File: config.mk
export PLATFORM = ihp-sg13g2
export DESIGN_NAME = qspi_flash_reader
export DESIGN_NICKNAME = d
export VERILOG_FILES = /design/src/rtl/qspi_flash_reader.sv
export SDC_FILE = /design/constraint.sdc
export NUM_CORES = 1
export LEC_CHECK = 0
export ABC_AREA = 1
export BUFFER_PORTS_ARGS = -buffer_cell sg13g2_buf_2
export CAP_MARGIN = 20
export CORE_MARGIN = 30
export CORE_UTILIZATION = 53
export DETAILED_ROUTE_END_ITERATION = 6
export PLACE_DENSITY_LB_ADDON = 0.15
export SETUP_SLACK_MARGIN = 0.4
export SYNTH_ARGS = -nofsm -noshare
export SYNTH_HDL_FRONTEND = slang
export SYNTH_SLANG_ARGS = --single-unit
export TNS_END_PERCENT = 20
File: constraint.sdc
create_clock -name clk -period 1.1 [get_ports clk]
set_input_delay 0.055 -clock clk [delete_from_list [all_inputs] [get_ports clk]]
set_output_delay 0.055 -clock clk [all_outputs]
set_load 0.01 [all_outputs]
File: src/rtl/qspi_flash_reader.sv
// qspi_flash_reader: single-lane SPI (mode 0) reader issuing READ (0x03)
// with a 24-bit address and returning DATA_BYTES bytes little-endian.
//
// Ports:
//   clk, rst             clock and synchronous active-high reset
//   req_valid/req_ready  request handshake, req_addr captured on accept
//   resp_valid           one-cycle pulse, resp_data held until next pulse
//   cs, sclk, si, so     flash pins (cs active low, sclk idle low)
//   wp, hold             flash control pins, tied inactive (high)

`ifndef XLEN
`define XLEN 64
`endif

module qspi_flash_reader #(
    parameter int DATA_BYTES = `XLEN / 8,
    parameter int CS_GAP     = 2
) (
    input  logic                    clk,
    input  logic                    rst,
    input  logic                    req_valid,
    output logic                    req_ready,
    input  logic [23:0]             req_addr,
    output logic                    resp_valid,
    output logic [8*DATA_BYTES-1:0] resp_data,
    output logic                    cs,
    output logic                    sclk,
    output logic                    si,
    input  logic                    so,
    output logic                    wp,
    output logic                    hold
);

    localparam int DW    = 8 * DATA_BYTES;
    localparam int NBITS = 32 + DW;
    localparam int CW    = $clog2(NBITS + 1);
    localparam int GMAX  = (CS_GAP < 1) ? 1 : CS_GAP;
    localparam int GW    = $clog2(GMAX + 2);

    localparam logic [CW-1:0] LAST_BIT = CW'(NBITS - 1);
    localparam logic [CW-1:0] HDR_BITS = CW'(32);
    localparam logic [GW-1:0] GAP_LAST = GW'(GMAX);
    localparam logic [7:0]    CMD_READ = 8'h03;

    typedef enum logic [1:0] {
        IDLE,
        SHIFT,
        GAP
    } state_t;

    state_t          state;
    logic [CW-1:0]   bit_idx;
    logic            phase_h;
    logic [31:0]     tx_sr;
    logic [DW-2:0]   rx_sr;
    logic [DW-1:0]   rx_next;
    logic [DW-1:0]   rx_swap;
    logic [GW-1:0]   gap_cnt;

    assign wp   = 1'b1;
    assign hold = 1'b1;

    // Receive register fills MSB-first across the whole read; the first
    // byte received ends up in the top byte of rx_next.
    assign rx_next = {rx_sr, so};

    // Reorder so the first received byte lands in resp_data[7:0].
    always_comb begin
        rx_swap = '0;
        for (int k = 0; k < DATA_BYTES; k++) begin
            rx_swap[8*k +: 8] = rx_next[DW-8-8*k +: 8];
        end
    end

    always_ff @(posedge clk) begin
        if (rst) begin
            state      <= IDLE;
            req_ready  <= 1'b1;
            cs         <= 1'b1;
            sclk       <= 1'b0;
            si         <= 1'b0;
            resp_valid <= 1'b0;
            resp_data  <= '0;
            bit_idx    <= '0;
            phase_h    <= 1'b0;
            tx_sr      <= '0;
            rx_sr      <= '0;
            gap_cnt    <= '0;
        end else begin
            resp_valid <= 1'b0;
            unique case (state)
                IDLE: begin
                    if (req_valid) begin
                        state     <= SHIFT;
                        req_ready <= 1'b0;
                        cs        <= 1'b0;
                        sclk      <= 1'b0;
                        si        <= CMD_READ[7];
                        // Remaining header bits; zeros shift in behind
                        // them so si is 0 during the data phase.
                        tx_sr     <= {CMD_READ[6:0], req_addr, 1'b0};
                        bit_idx   <= '0;
                        phase_h   <= 1'b0;
                        rx_sr     <= '0;
                    end
                end
                SHIFT: begin
                    if (!phase_h) begin
                        sclk    <= 1'b1;
                        phase_h <= 1'b1;
                    end else begin
                        // End of H phase: sample so, drop sclk, move si.
                        sclk    <= 1'b0;
                        phase_h <= 1'b0;
                        if (bit_idx >= HDR_BITS) begin
                            rx_sr <= rx_next[DW-2:0];
                        end
                        if (bit_idx == LAST_BIT) begin
                            state      <= GAP;
                            cs         <= 1'b1;
                            si         <= 1'b0;
                            resp_valid <= 1'b1;
                            resp_data  <= rx_swap;
                            gap_cnt    <= GW'(1);
                        end else begin
                            bit_idx <= bit_idx + CW'(1);
                            si      <= tx_sr[31];
                            tx_sr   <= {tx_sr[30:0], 1'b0};
                        end
                    end
                end
                GAP: begin
                    // The resp_valid cycle is the first gap cycle.
                    if (gap_cnt >= GAP_LAST) begin
                        state     <= IDLE;
                        req_ready <= 1'b1;
                    end else begin
                        gap_cnt <= gap_cnt + GW'(1);
                    end
                end
                default: begin
                    state     <= IDLE;
                    req_ready <= 1'b1;
                    cs        <= 1'b1;
                    sclk      <= 1'b0;
                    si        <= 1'b0;
                end
            endcase
        end
    end

endmodule
==> results of run 1 <==
==> per-stage QoR <==
stage | util (%) | worst slack, ns | cell area, um^2 | hold WS, ns
3_3_place_gp | 63.6 | -0.0859 | 18500 | 0.241
5_1_grt | 75.0 | -0.189 | 21900 | 0.00484
6_report | 75.0 | -0.125 | 21900 | 0.0212
2_1_floorplan | - | -0.0457 | 17000 | 0.161
4_1_cts | 71.8 | -0.100 | 20900 | 0.00239
3_5_place_dp | 63.6 | -0.152 | 18500 | 0.241
==> path summary, 6_finish.rpt <==
kind                                        startpoint  slack [ns]                      to
worst min-delay path                       req_addr[5]        0.02   tx_sr[6]$_SDFFE_PP0P_
worst min register to register  tx_sr[31]$_SDFFE_PP0P_        0.29  tx_sr[31]$_SDFFE_PP0P_
worst max-delay path             state[0]$_SDFFE_PP0P_       -0.13  rx_sr[17]$_SDFFE_PP0P_
worst max register to register   state[0]$_SDFFE_PP0P_       -0.13  rx_sr[17]$_SDFFE_PP0P_
==> cell families after synthesis <==
family / share of synthesized area [%]
flops: 54.7
other cells: 0.0463
simple gates: 18.6
compound gates: 15.5
buf+inv: 11.2
==> metal layers <==
metal / part of all wire, % / GRT usage (%) / vias to the layer above
Metal1: - / - / 3747
Metal2: 56 / 17.7 / 2969
Metal3: 42 / 10.9 / 76
Metal4: 1.7 / 0 / 4
Metal5: 0.069 / 0 / -
==> cell type report <==
class                           count  area [um^2]  share of cell area, %
Clock buffer                       49         1500                   6.88
Clock inverter                     15         81.6                  0.373
Inverter                           84          499                   2.28
Multi-Input combinational cell    546         5820                   26.6
Sequential cell                   175         8640                   39.5
Tie cell                          177         1280                   5.87
Timing Repair Buffer              281         4030                   18.4
==> registers in the layout, summed over array words and instances, names as in the netlist <==
signal,flops
resp_data,64
rx_sr,63
tx_sr,31
bit_idx,7
gap_cnt,2
state,2
cs,1
phase_h,1
req_ready,1
resp_valid,1
sclk,1
si,1
==> critical path, stage by stage, from the launching register on <==
cell      delay (ns)
dfrbpq_2        0.19
inv_2           0.03
nor2_2          0.08
buf_2           0.11
buf_8           0.08
nand3_1         0.07
nand2_1         0.07
buf_8           0.11
buf_1           0.09
buf_8           0.08
buf_8           0.07
a21oi_2         0.03
nor3_2          0.09
==> cells in the mapped netlist <==
| master | count |
|---|---|
| o21ai_1 | 69 |
| nand2_1 | 29 |
| inv_2 | 1 |
| buf_2 | 4 |
| nor2_1 | 113 |
| inv_8 | 1 |
| inv_4 | 1 |
| a21oi_2 | 56 |
| nor2b_2 | 6 |
| a21oi_1 | 106 |
| buf_1 | 25 |
| nand4_1 | 8 |
| nand2_2 | 2 |
| nor3_2 | 41 |
| nor3_1 | 50 |
| dfrbpq_1 | 175 |
| inv_1 | 81 |
| buf_16 | 7 |
| nor2_2 | 1 |
| buf_8 | 26 |
| nor2b_1 | 51 |
| buf_4 | 9 |
| nand2b_1 | 4 |
| nand3_1 | 7 |
| tiehi | 1 |
| a22oi_1 | 3 |
==> power groups by stage <==
stage / registers (mW) / logic [mW] / clock network (mW)
final: 9.26 / 1.80 / 6.42
after global routing: 9.29 / 1.96 / 6.80
after CTS: 9.24 / 1.58 / 6.51
after detailed placement: 9.30 / 1.39 / 0
after global placement: 9.30 / 1.37 / 0
after floorplan: 9.24 / 1.01 / 0
==> repair_timing <==
action / in CTS / in global routing
pin swaps: 32 / 22
setup buffers: 7 / 12
endpoints found under the setup margin: 244 / 244
resized for setup: 99 / 135
endpoints found under the hold margin: 7 / 0
hold buffers: 4 / 0
==> impl_metrics.py, run 1 <==
metrics = {
    "synthesis": {
        "synth_area_leaders": "dfrbpq_1 (55%), a21oi_1 (6.1%), nor2_1 (5.2%), a21oi_2 (5.2%), nor3_2 (4.3%)",
        "syn_area_per_cell_um2": 17.9,
        "syn_area_um2": 15700,
        "synth_cells": 877,
        "yosysSeqAreaShare_pct": 54.7,
        "synth_top_area_share_pct": 54.7,
        "yosys_warnings": 1,
        "synth_top_area_cell": "dfrbpq_1",
        "ys_ff_latch": 175,
        "synth.distinct_cells": 26,
    },
    "place": {
        "dpl.cell_count": 1240,
        "portBuffers": 96,
        "gp_congestion": 0.516,
        "hpwl_mm": 20.8,
    },
    "cells_and_area": {
        "antennaDiodeCount": 0,
        "fillers": 1214,
        "layoutNonFillerInstCount": 1327,
        "final_nets": 1342,
        "layout_common_cells": "tiehi (177), dfrbpq_1 (137), buf_8 (118)",
        "drive_gt1_share_pct": 37.7,
        "layout.cells.most_common": "tiehi",
        "area_growth_pct": 39.4,
    },
    "detailed_routing": {
        "drc": 0,
        "dr_wl_metal4_um": 499,
        "vias_per_cell": 5.12,
        "vias": 6796,
        "metal3_length_mm": 12.4,
        "drt-initial-drc-count": 279,
        "wl_mm": 29.1,
        "ant_nets": 0,
        "wl_metal2_mm": 16.2,
        "drtPass1Iterations": 4,
        "wl_per_cell_um": 21.9,
    },
    "cts": {
        "htree_levels": 5,
        "path_clk_slew_ns": 0.03,
        "cts_tree": "done",
        "clock_latency_ns": 0.38,
        "cts.sinks": 175,
        "cts_buffers": 49,
        "clk_path_buf_depth": 3,
        "cts_root_buf": "buf_8",
    },
    "timing": {
        "worstMarginPinSlew_ns": 0.252,
        "fin_ws_ns": -0.125,
        "period_minus_slack_ns": 1.23,
        "rsz0062_at_grt": "yes",
        "max_slew_margin_pct": 90.0,
        "hold_viol_final": 0,
        "fmax_ghz": 0.816,
        "setup_violations": 153,
        "final_max_slew_viol_count": 0,
        "finalClockSkew_ns": 0.00574,
        "finalCritPeriodShare_pct": 111,
        "drv_fanout": 1,
        "fin_tns_setup_ns": -7.70,
    },
    "global_routing": {
        "grt_usage_pct": 6.96,
        "grt_overflow": 0,
        "antenna_found_initial": 0,
        "grt_pass1_vias": 7126,
        "grt_max_degree": 17,
        "grt_pass1_wl_mm": 44.8,
    },
    "worst_setup_path": {
        "path_max_fanout": 7,
        "reg2regPathDepth": 12,
        "start_kind": "flip-flop",
        "cp-end-kind": "flip-flop",
        "cp.arrival_ns": 1.47,
        "critPathRequiredTime_ns": 1.34,
        "critPathKind": "reg2reg",
    },
    "status": {
        "status": "complete, but fails checks",
        "failed_checks": "max-fanout violations, negative setup slack",
    },
    "power_and_ir_drop": {
        "power_frac_clock_pct": 36.7,
        "power_frac_seq_pct": 53.0,
        "ir_drop_mv": 23.1,
        "power.internal_mw": 14.3,
        "power_leakage_nw": 660,
        "p_comb_share_pct": 10.3,
        "finalPower_mw": 17.5,
        "power_density_nw_per_um2": 799,
        "net-switching-power_mw": 3.16,
        "p_sw_share_pct": 18.1,
    },
    "hold_path": {
        "hold_depth": 5,
        "hp-class": "in2reg",
    },
    "die": {
        "dieArea_um2": 53800,
        "dieHeight_um": 232,
        "ios": 99,
        "initial_core_util_pct": 53.8,
        "coreArea_um2": 29100,
        "taps": 0,
        "fp.dieW_um": 232,
        "row_count": 45,
    },
    "run": {
        "drv_cap": 0,
    },
}
(Power assumes the default switching activity.)
==> run 2: changes to the inputs <==
--- a/config.mk
+++ b/config.mk
@@ -9,7 +9,7 @@
 export BUFFER_PORTS_ARGS = -buffer_cell sg13g2_buf_2
 export CAP_MARGIN = 20
 export CORE_MARGIN = 30
-export CORE_UTILIZATION = 53
+export CORE_UTILIZATION = 50
 export DETAILED_ROUTE_END_ITERATION = 6
 export PLACE_DENSITY_LB_ADDON = 0.15
 export SETUP_SLACK_MARGIN = 0.4
==> run 2 against run 1 <==
  * The run still ends with max-fanout violations, negative setup slack unresolved
  * Wire length rose by 3.2%
  * Register-to-register slack barely moved
  * Sequential share of layout area shrank 0.25 points
  * Largest cell class unchanged
  * Worst hold slack lost 0.0018 ns
  * Combinational power is 3% higher
  * Non-clock buffer count rose by 13
  * First-iteration DRC count is 45% higher
  * Final cell count rose by 0.98%
==> impl_metrics.py, run 2 (synthesized netlist as in run 1, its figures left out) <==
metrics = {
    "cells_and_area": {
        "final_nets": 1355,
        "antennaDiodeCount": 0,
        "fillers": 1345,
        "reg.largest.list": "resp_data x64, rx_sr x63, tx_sr x31",
        "top_register": "resp_data",
        "drive_gt1_share_pct": 37.2,
        "area_growth_pct": 39.6,
        "layout.cells.most_common": "tiehi",
        "multi_input_area_um2": 5970,
        "layout_common_cells": "tiehi (177), dfrbpq_1 (161), buf_2 (116)",
        "largest_reg_flops": 64,
        "regArea_um2": 8600,
    },
    "global_routing": {
        "grt_usage_pct": 6.89,
        "grt_pass1_wl_mm": 45.2,
        "grt_pass1_vias": 7167,
        "antenna_found_initial": 0,
        "grt_overflow": 0,
        "grt_max_degree": 17,
    },
    "cts": {
        "path_clk_slew_ns": 0.03,
        "cts.sinks": 175,
        "clk_path_buf_depth": 3,
        "clock_latency_ns": 0.37,
        "cts_root_buf": "buf_8",
        "cts_buffers": 49,
        "htree_levels": 5,
        "cts_tree": "done",
    },
    "worst_setup_path": {
        "cpMostUsedCell": "buf_16",
        "start_kind": "flip-flop",
        "critPathKind": "reg2reg",
        "slowest_delay_ns": 0.19,
        "critPathRequiredTime_ns": 1.35,
        "cp-end-kind": "flip-flop",
        "path_buf_inv": 4,
        "path_max_fanout": 8,
        "path_delay_family": "simple AND/OR/NAND/NOR gates",
        "critical_path.slowest_cell": "dfrbpq_2",
        "path_cells": "nand2_2 > nor3_2 > nand3_1 > nor2b_2 > buf_8 > buf_16 > buf_16 > buf_16 > o21ai_1 > a21oi_2",
        "cp.arrival_ns": 1.48,
    },
    "die": {
        "fp.dieW_um": 237,
        "dieHeight_um": 237,
        "coreArea_um2": 30700,
        "taps": 0,
        "initial_core_util_pct": 51.1,
        "ios": 99,
        "row_count": 46,
        "dieArea_um2": 56200,
    },
    "detailed_routing": {
        "vias_per_cell": 5.22,
        "ant_nets": 0,
        "drc": 0,
        "drt-initial-drc-count": 404,
        "wl_mm": 30.0,
        "wl_per_cell_um": 22.4,
        "drtPass1Iterations": 4,
        "vias": 6996,
    },
    "power_and_ir_drop": {
        "power_density_nw_per_um2": 802,
        "ir_drop_mv": 17.0,
        "power_leakage_nw": 748,
        "finalPower_mw": 17.6,
    },
    "timing": {
        "fmax_ghz": 0.813,
        "hold_viol_final": 0,
        "setup_violations": 166,
        "final_max_slew_viol_count": 0,
        "finalClockSkew_ns": 0.00512,
        "hold_ws_ns": 0.0194,
        "period_minus_slack_ns": 1.23,
        "finalCritPeriodShare_pct": 112,
        "drv_fanout": 1,
        "rsz0062_at_grt": "yes",
        "max_slew_margin_pct": 91.4,
        "worstMarginPinSlew_ns": 0.216,
        "fin_ws_ns": -0.131,
    },
    "place": {
        "gp_congestion": 0.515,
        "portBuffers": 96,
        "hpwl_mm": 21.5,
    },
    "hold_path": {
        "hp-class": "in2reg",
    },
    "status": {
        "failed_checks": "max-fanout violations, negative setup slack",
        "status": "complete, but fails checks",
    },
    "run": {
        "drv_cap": 0,
    },
}
==> run 2: worst min-delay path, cell delays in order <==
cell     delay [ns]
buf_2          0.06
nor2b_1        0.06
a21oi_1        0.04
nor2b_2        0.10
nor3_2         0.04
==> run 2: per-stage QoR <==
stage                     instance area, um^2  worst slack (ns)  std cells  util (%)  TNS [ns]
after global routing                    21900            -0.207       1340      71.3    -24.54
after floorplan                         17000           -0.0457       1053         -     -3.23
final                                   21900            -0.131       1340      71.3    -11.39
after global placement                  18500            -0.119       1246      60.1    -12.21
after detailed placement                18500            -0.306       1248      60.2    -16.68
after CTS                               20700            -0.114       1323      67.5    -11.71
==> run 2: area by class of cell <==
type                            instances  area share, %
Sequential cell                       175           39.3
Multi-Input combinational cell        546           27.3
Timing Repair Buffer                  294           18.1
Clock buffer                           49           6.87
Tie cell                              177           5.87
Inverter                               84           2.25
Clock inverter                         15          0.373
==> run 2: where the power goes <==
group / internal [mW] / switching [mW]
registers: 9.07 / 0.195
clock network: 4.36 / 2.08
logic: 0.914 / 0.941
==> run 2: worst paths after layout <==
check             slack, ns                    endpoint                     from  cells after the start
hold reg to reg        0.31      tx_sr[25]$_SDFFE_PP0P_   tx_sr[25]$_SDFFE_PP0P_                      2
setup / recovery      -0.13  resp_data[24]$_SDFFE_PP0P_  bit_idx[0]$_SDFFE_PP0P_                     10
hold / removal         0.02      tx_sr[23]$_SDFFE_PP0P_             req_addr[22]                      5
setup reg to reg      -0.13  resp_data[24]$_SDFFE_PP0P_  bit_idx[0]$_SDFFE_PP0P_                     10
==> run 2: layer usage <==
metal   GRT usage (%)  wire length, um  vias up  part of all wire [%]
Metal4         0.0394              520        0                   1.7
Metal2           17.2            16500     3117                    55
Metal3           11.0            13000       96                    43
Metal5              0                0        -                     0
Metal1              -                -     3783                     -
==> run 2: what timing repair did <==
| action | 4_1_cts | 5_1_grt |
|---|---|---|
| endpoints found under the setup margin | 243 | 244 |
| hold buffers | 3 | 0 |
| pin swaps | 35 | 58 |
| setup buffers | 8 | 17 |
| resized for setup | 85 | 151 |
| gates cloned | 0 | 0 |
| endpoints found under the hold margin | 5 | 0 |
==> run 3: changes to the inputs <==
--- a/config.mk
+++ b/config.mk
@@ -5,14 +5,15 @@
 export SDC_FILE = /design/constraint.sdc
 export NUM_CORES = 1
 export LEC_CHECK = 0
-export ABC_AREA = 1
 export BUFFER_PORTS_ARGS = -buffer_cell sg13g2_buf_2
 export CAP_MARGIN = 20
 export CORE_MARGIN = 30
 export CORE_UTILIZATION = 50
 export DETAILED_ROUTE_END_ITERATION = 6
+export HOLD_SLACK_MARGIN = 0.12
 export PLACE_DENSITY_LB_ADDON = 0.15
 export SETUP_SLACK_MARGIN = 0.4
+export SKIP_LAST_GASP = 1
 export SYNTH_ARGS = -nofsm -noshare
 export SYNTH_HDL_FRONTEND = slang
 export SYNTH_SLANG_ARGS = --single-unit
==> run 3 against run 2 <==
  * The run still ends with max-fanout violations, negative setup slack unresolved
  * Highest routed layer is now Metal5
  * First-iteration DRC count shrank 26%
  * Die area shrank 3.5%
  * Synthesized area shrank 4.7%
  * Combinational power is 35% lower
  * Flip-flop and latch count unchanged
  * Worst setup slack improved by 0.0083 ns
  * Final cell count is 2.5% lower
  * Count of clock-buffer cells in the layout unchanged
  * Clock skew grew 0.0053 ns
==> impl_metrics.py, run 3 <==
metrics = {
    "cells_and_area": {
        "drive_gt1_share_pct": 30.1,
        "final_nets": 1322,
        "largest_reg_flops": 64,
        "fillers": 1262,
        "reg.largest.list": "resp_data x64, rx_sr x63, tx_sr x31",
        "top_register": "resp_data",
        "layout.cells.most_common": "tiehi",
        "layout_common_cells": "tiehi (177), dfrbpq_1 (172), a21oi_1 (128)",
        "regArea_um2": 8580,
        "area_growth_pct": 45.7,
        "antennaDiodeCount": 0,
        "postLayoutCoreUtil_pct": 74.3,
        "multi_input_area_um2": 6160,
    },
    "worst_setup_path": {
        "reg2reg_to": "rx_sr[41]$_SDFFE_PP0P_",
        "path_cells": "buf_8 > nand2_2 > a221oi_1 > buf_8 > buf_2 > buf_8 > buf_8 > nand3_1 > a21oi_1",
        "slowest_delay_ns": 0.21,
        "rrSetupSlack_ns": -0.12,
        "path_buf_inv": 5,
        "cp-end-kind": "flip-flop",
        "critPathKind": "reg2reg",
        "cp.depth": 9,
        "critPathRequiredTime_ns": 1.34,
        "cpMostUsedCell": "buf_8",
        "path_max_fanout": 8,
        "reg2reg_from": "state[0]$_SDFFE_PP0P_",
        "path_delay_family": "buffers and inverters",
        "start_kind": "flip-flop",
        "cp.arrival_ns": 1.46,
        "cp-startpoint": "state[0]$_SDFFE_PP0P_",
        "critical_path.slowest_cell": "dfrbpq_2",
        "cp-endpoint": "rx_sr[41]$_SDFFE_PP0P_",
        "reg2regPathDepth": 9,
    },
    "global_routing": {
        "gr-usage-metal2_pct": 18.2,
        "grt_overflow": 0,
        "antenna_found_initial": 0,
        "grt_usage_pct": 7.18,
        "grt_pass1_vias": 7187,
        "busiest_layer": "Metal2",
        "grt_use_metal3_pct": 11.3,
        "grt_max_degree": 17,
        "grt_pass1_wl_mm": 46.3,
        "use_metal4_pct": 0,
    },
    "cts": {
        "clock_latency_ns": 0.38,
        "cts_root_buf": "buf_8",
        "htree_levels": 5,
        "holdBufCountCts": 27,
        "cts.sinks": 175,
        "path_clk_slew_ns": 0.03,
        "cts_buffers": 49,
        "cts_tree": "done",
        "clk_path_buf_depth": 3,
    },
    "place": {
        "hpwl_mm": 21.0,
        "gp_congestion": 0.513,
        "portBuffers": 96,
    },
    "die": {
        "ios": 99,
        "dieArea_um2": 54300,
        "coreArea_um2": 29300,
        "initial_core_util_pct": 51.0,
        "fp.dieW_um": 233,
        "row_count": 45,
        "taps": 0,
        "dieHeight_um": 233,
    },
    "timing": {
        "fin_ws_ns": -0.122,
        "finalCritPeriodShare_pct": 111,
        "max_slew_margin_pct": 90.5,
        "final_max_slew_viol_count": 0,
        "period_minus_slack_ns": 1.22,
        "finalClockSkew_ns": 0.0104,
        "hold_viol_final": 0,
        "rsz0062_at_grt": "yes",
        "fin_tns_setup_ns": -7.38,
        "fmax_ghz": 0.818,
        "drv_fanout": 1,
        "setup_violations": 154,
        "worstMarginPinSlew_ns": 0.239,
    },
    "hold_path": {
        "hp-class": "in2reg",
    },
    "power_and_ir_drop": {
        "power_frac_clock_pct": 39.1,
        "power.internal_mw": 13.8,
        "power_frac_seq_pct": 53.6,
        "power_density_nw_per_um2": 753,
        "ir_drop_mv": 11.5,
        "p_sw_share_pct": 16.1,
        "finalPower_mw": 16.4,
        "power_leakage_nw": 649,
        "p_comb_share_pct": 7.3,
        "net-switching-power_mw": 2.63,
    },
    "detailed_routing": {
        "wl_mm": 29.5,
        "wl_per_cell_um": 22.6,
        "vias_per_cell": 5.30,
        "drt-initial-drc-count": 298,
        "drtPass1Iterations": 6,
        "drc": 0,
        "vias": 6923,
        "ant_nets": 0,
    },
    "synthesis": {
        "synth_most_common_cell": "dfrbpq_1",
        "yosysSeqAreaShare_pct": 57.3,
        "syn_area_um2": 15000,
        "synth_common_cells": "dfrbpq_1 (175), a21oi_1 (169), nand2_1 (134)",
        "synth.distinct_cells": 31,
        "synth_top_area_share_pct": 57.3,
        "synth_area_leaders": "dfrbpq_1 (57%), a21oi_1 (10%), nand2_1 (6.5%), nand3_1 (4.5%), nand2b_1 (4.2%)",
        "synth_cells": 855,
        "synth_flop_cell": "dfrbpq_1",
        "synth_top_area_cell": "dfrbpq_1",
        "ys_ff_latch": 175,
        "syn_area_per_cell_um2": 17.5,
        "yosys_warnings": 1,
    },
    "run": {
        "drv_cap": 0,
    },
    "status": {
        "status": "complete, but fails checks",
        "failed_checks": "max-fanout violations, negative setup slack",
    },
}
run 3: changes by cell type after synthesis, sizes merged, moves of 4 or more:
cell    previous run  this run
nand3              7        74
a21oi            162       169
nand2b             4        69
nor2b             57         9
nand2             31       135
mux2               0        24
buf               71        85
o21ai             69        17
nor2             114        14
or2                0         4
and2               0         4
nor3              91        56
inv               84         1
nand4              8         3
run 3: cells by family (layout without fill, tap and decap cells):
kind of cell,count (synthesis),after routing,share of synthesized area [%]
and+or+nand+nor,379,379,22.8
AOI/OAI and AO/OA,189,189,11.5
DFF,175,175,57.3
buffers and inverters,86,362,5.28
muxes,24,24,2.91
other,1,177,0.0485
xor gates and xnor gates,1,1,0.0971
run 3: what timing repair did:
item,CTS,global route
cloned,0,0
setup buffers,14,9
setup endpoints to repair,244,244
pin swaps,40,49
endpoints found under the hold margin,51,1
resized for setup,94,75
run 3: power by group through the flow:
stage	Sequential [mW]	Combinational, mW	Clock [mW]
6_report	8.79	1.20	6.41
5_1_grt	8.79	1.29	6.79
4_1_cts	8.78	1.06	6.51
3_5_place_dp	8.85	0.946	0
3_3_place_gp	8.85	0.942	0
2_1_floorplan	8.84	0.590	0
run 3: final cells by class:
class | count | area share, %
inverter | 1 | 0.0250
sequential | 175 | 39.4
multi-input combinational | 593 | 28.3
tie | 177 | 5.90
timing repair buffer | 297 | 19.2
clock inverter | 15 | 0.375
clock buffer | 49 | 6.90
run 3: stage by stage:
step | cells | worst slack [ns] | instance area [um^2] | hold slack (ns)
after floorplan | 1031 | -0.0115 | 16500 | 0.161
after global placement | 1193 | -0.100 | 18300 | 0.230
after detailed placement | 1193 | -0.146 | 18300 | 0.240
after CTS | 1298 | -0.0842 | 21100 | 0.134
after global routing | 1307 | -0.195 | 21800 | 0.174
final | 1307 | -0.122 | 21800 | 0.163
run 3: layer usage:
metal	routed length (um)	vias to the layer above
Metal5	38	-
Metal4	634	2
Metal3	12500	110
Metal2	16400	3023
Metal1	-	3788
run 3: worst min-delay path by stage:
stage,depth (start not counted),to,startpoint
after global routing,6,rx_sr[21]$_SDFFE_PP0P_,req_valid
after detailed placement,3,tx_sr[1]$_SDFFE_PP0P_,req_addr[0]
after global placement,3,tx_sr[1]$_SDFFE_PP0P_,req_addr[0]
final,6,rx_sr[21]$_SDFFE_PP0P_,req_valid
after floorplan,2,resp_data[56]$_SDFFE_PP0P_,so
after CTS,5,cs$_SDFFE_PP1P_,req_valid
run 3: tightest hold or removal path: stages:
cell and delay (ns):
buf_2 0.07, nand2b_1 0.05, a221oi_1 0.10, buf_8 0.10, nand3_1 0.05, a21oi_1 0.05
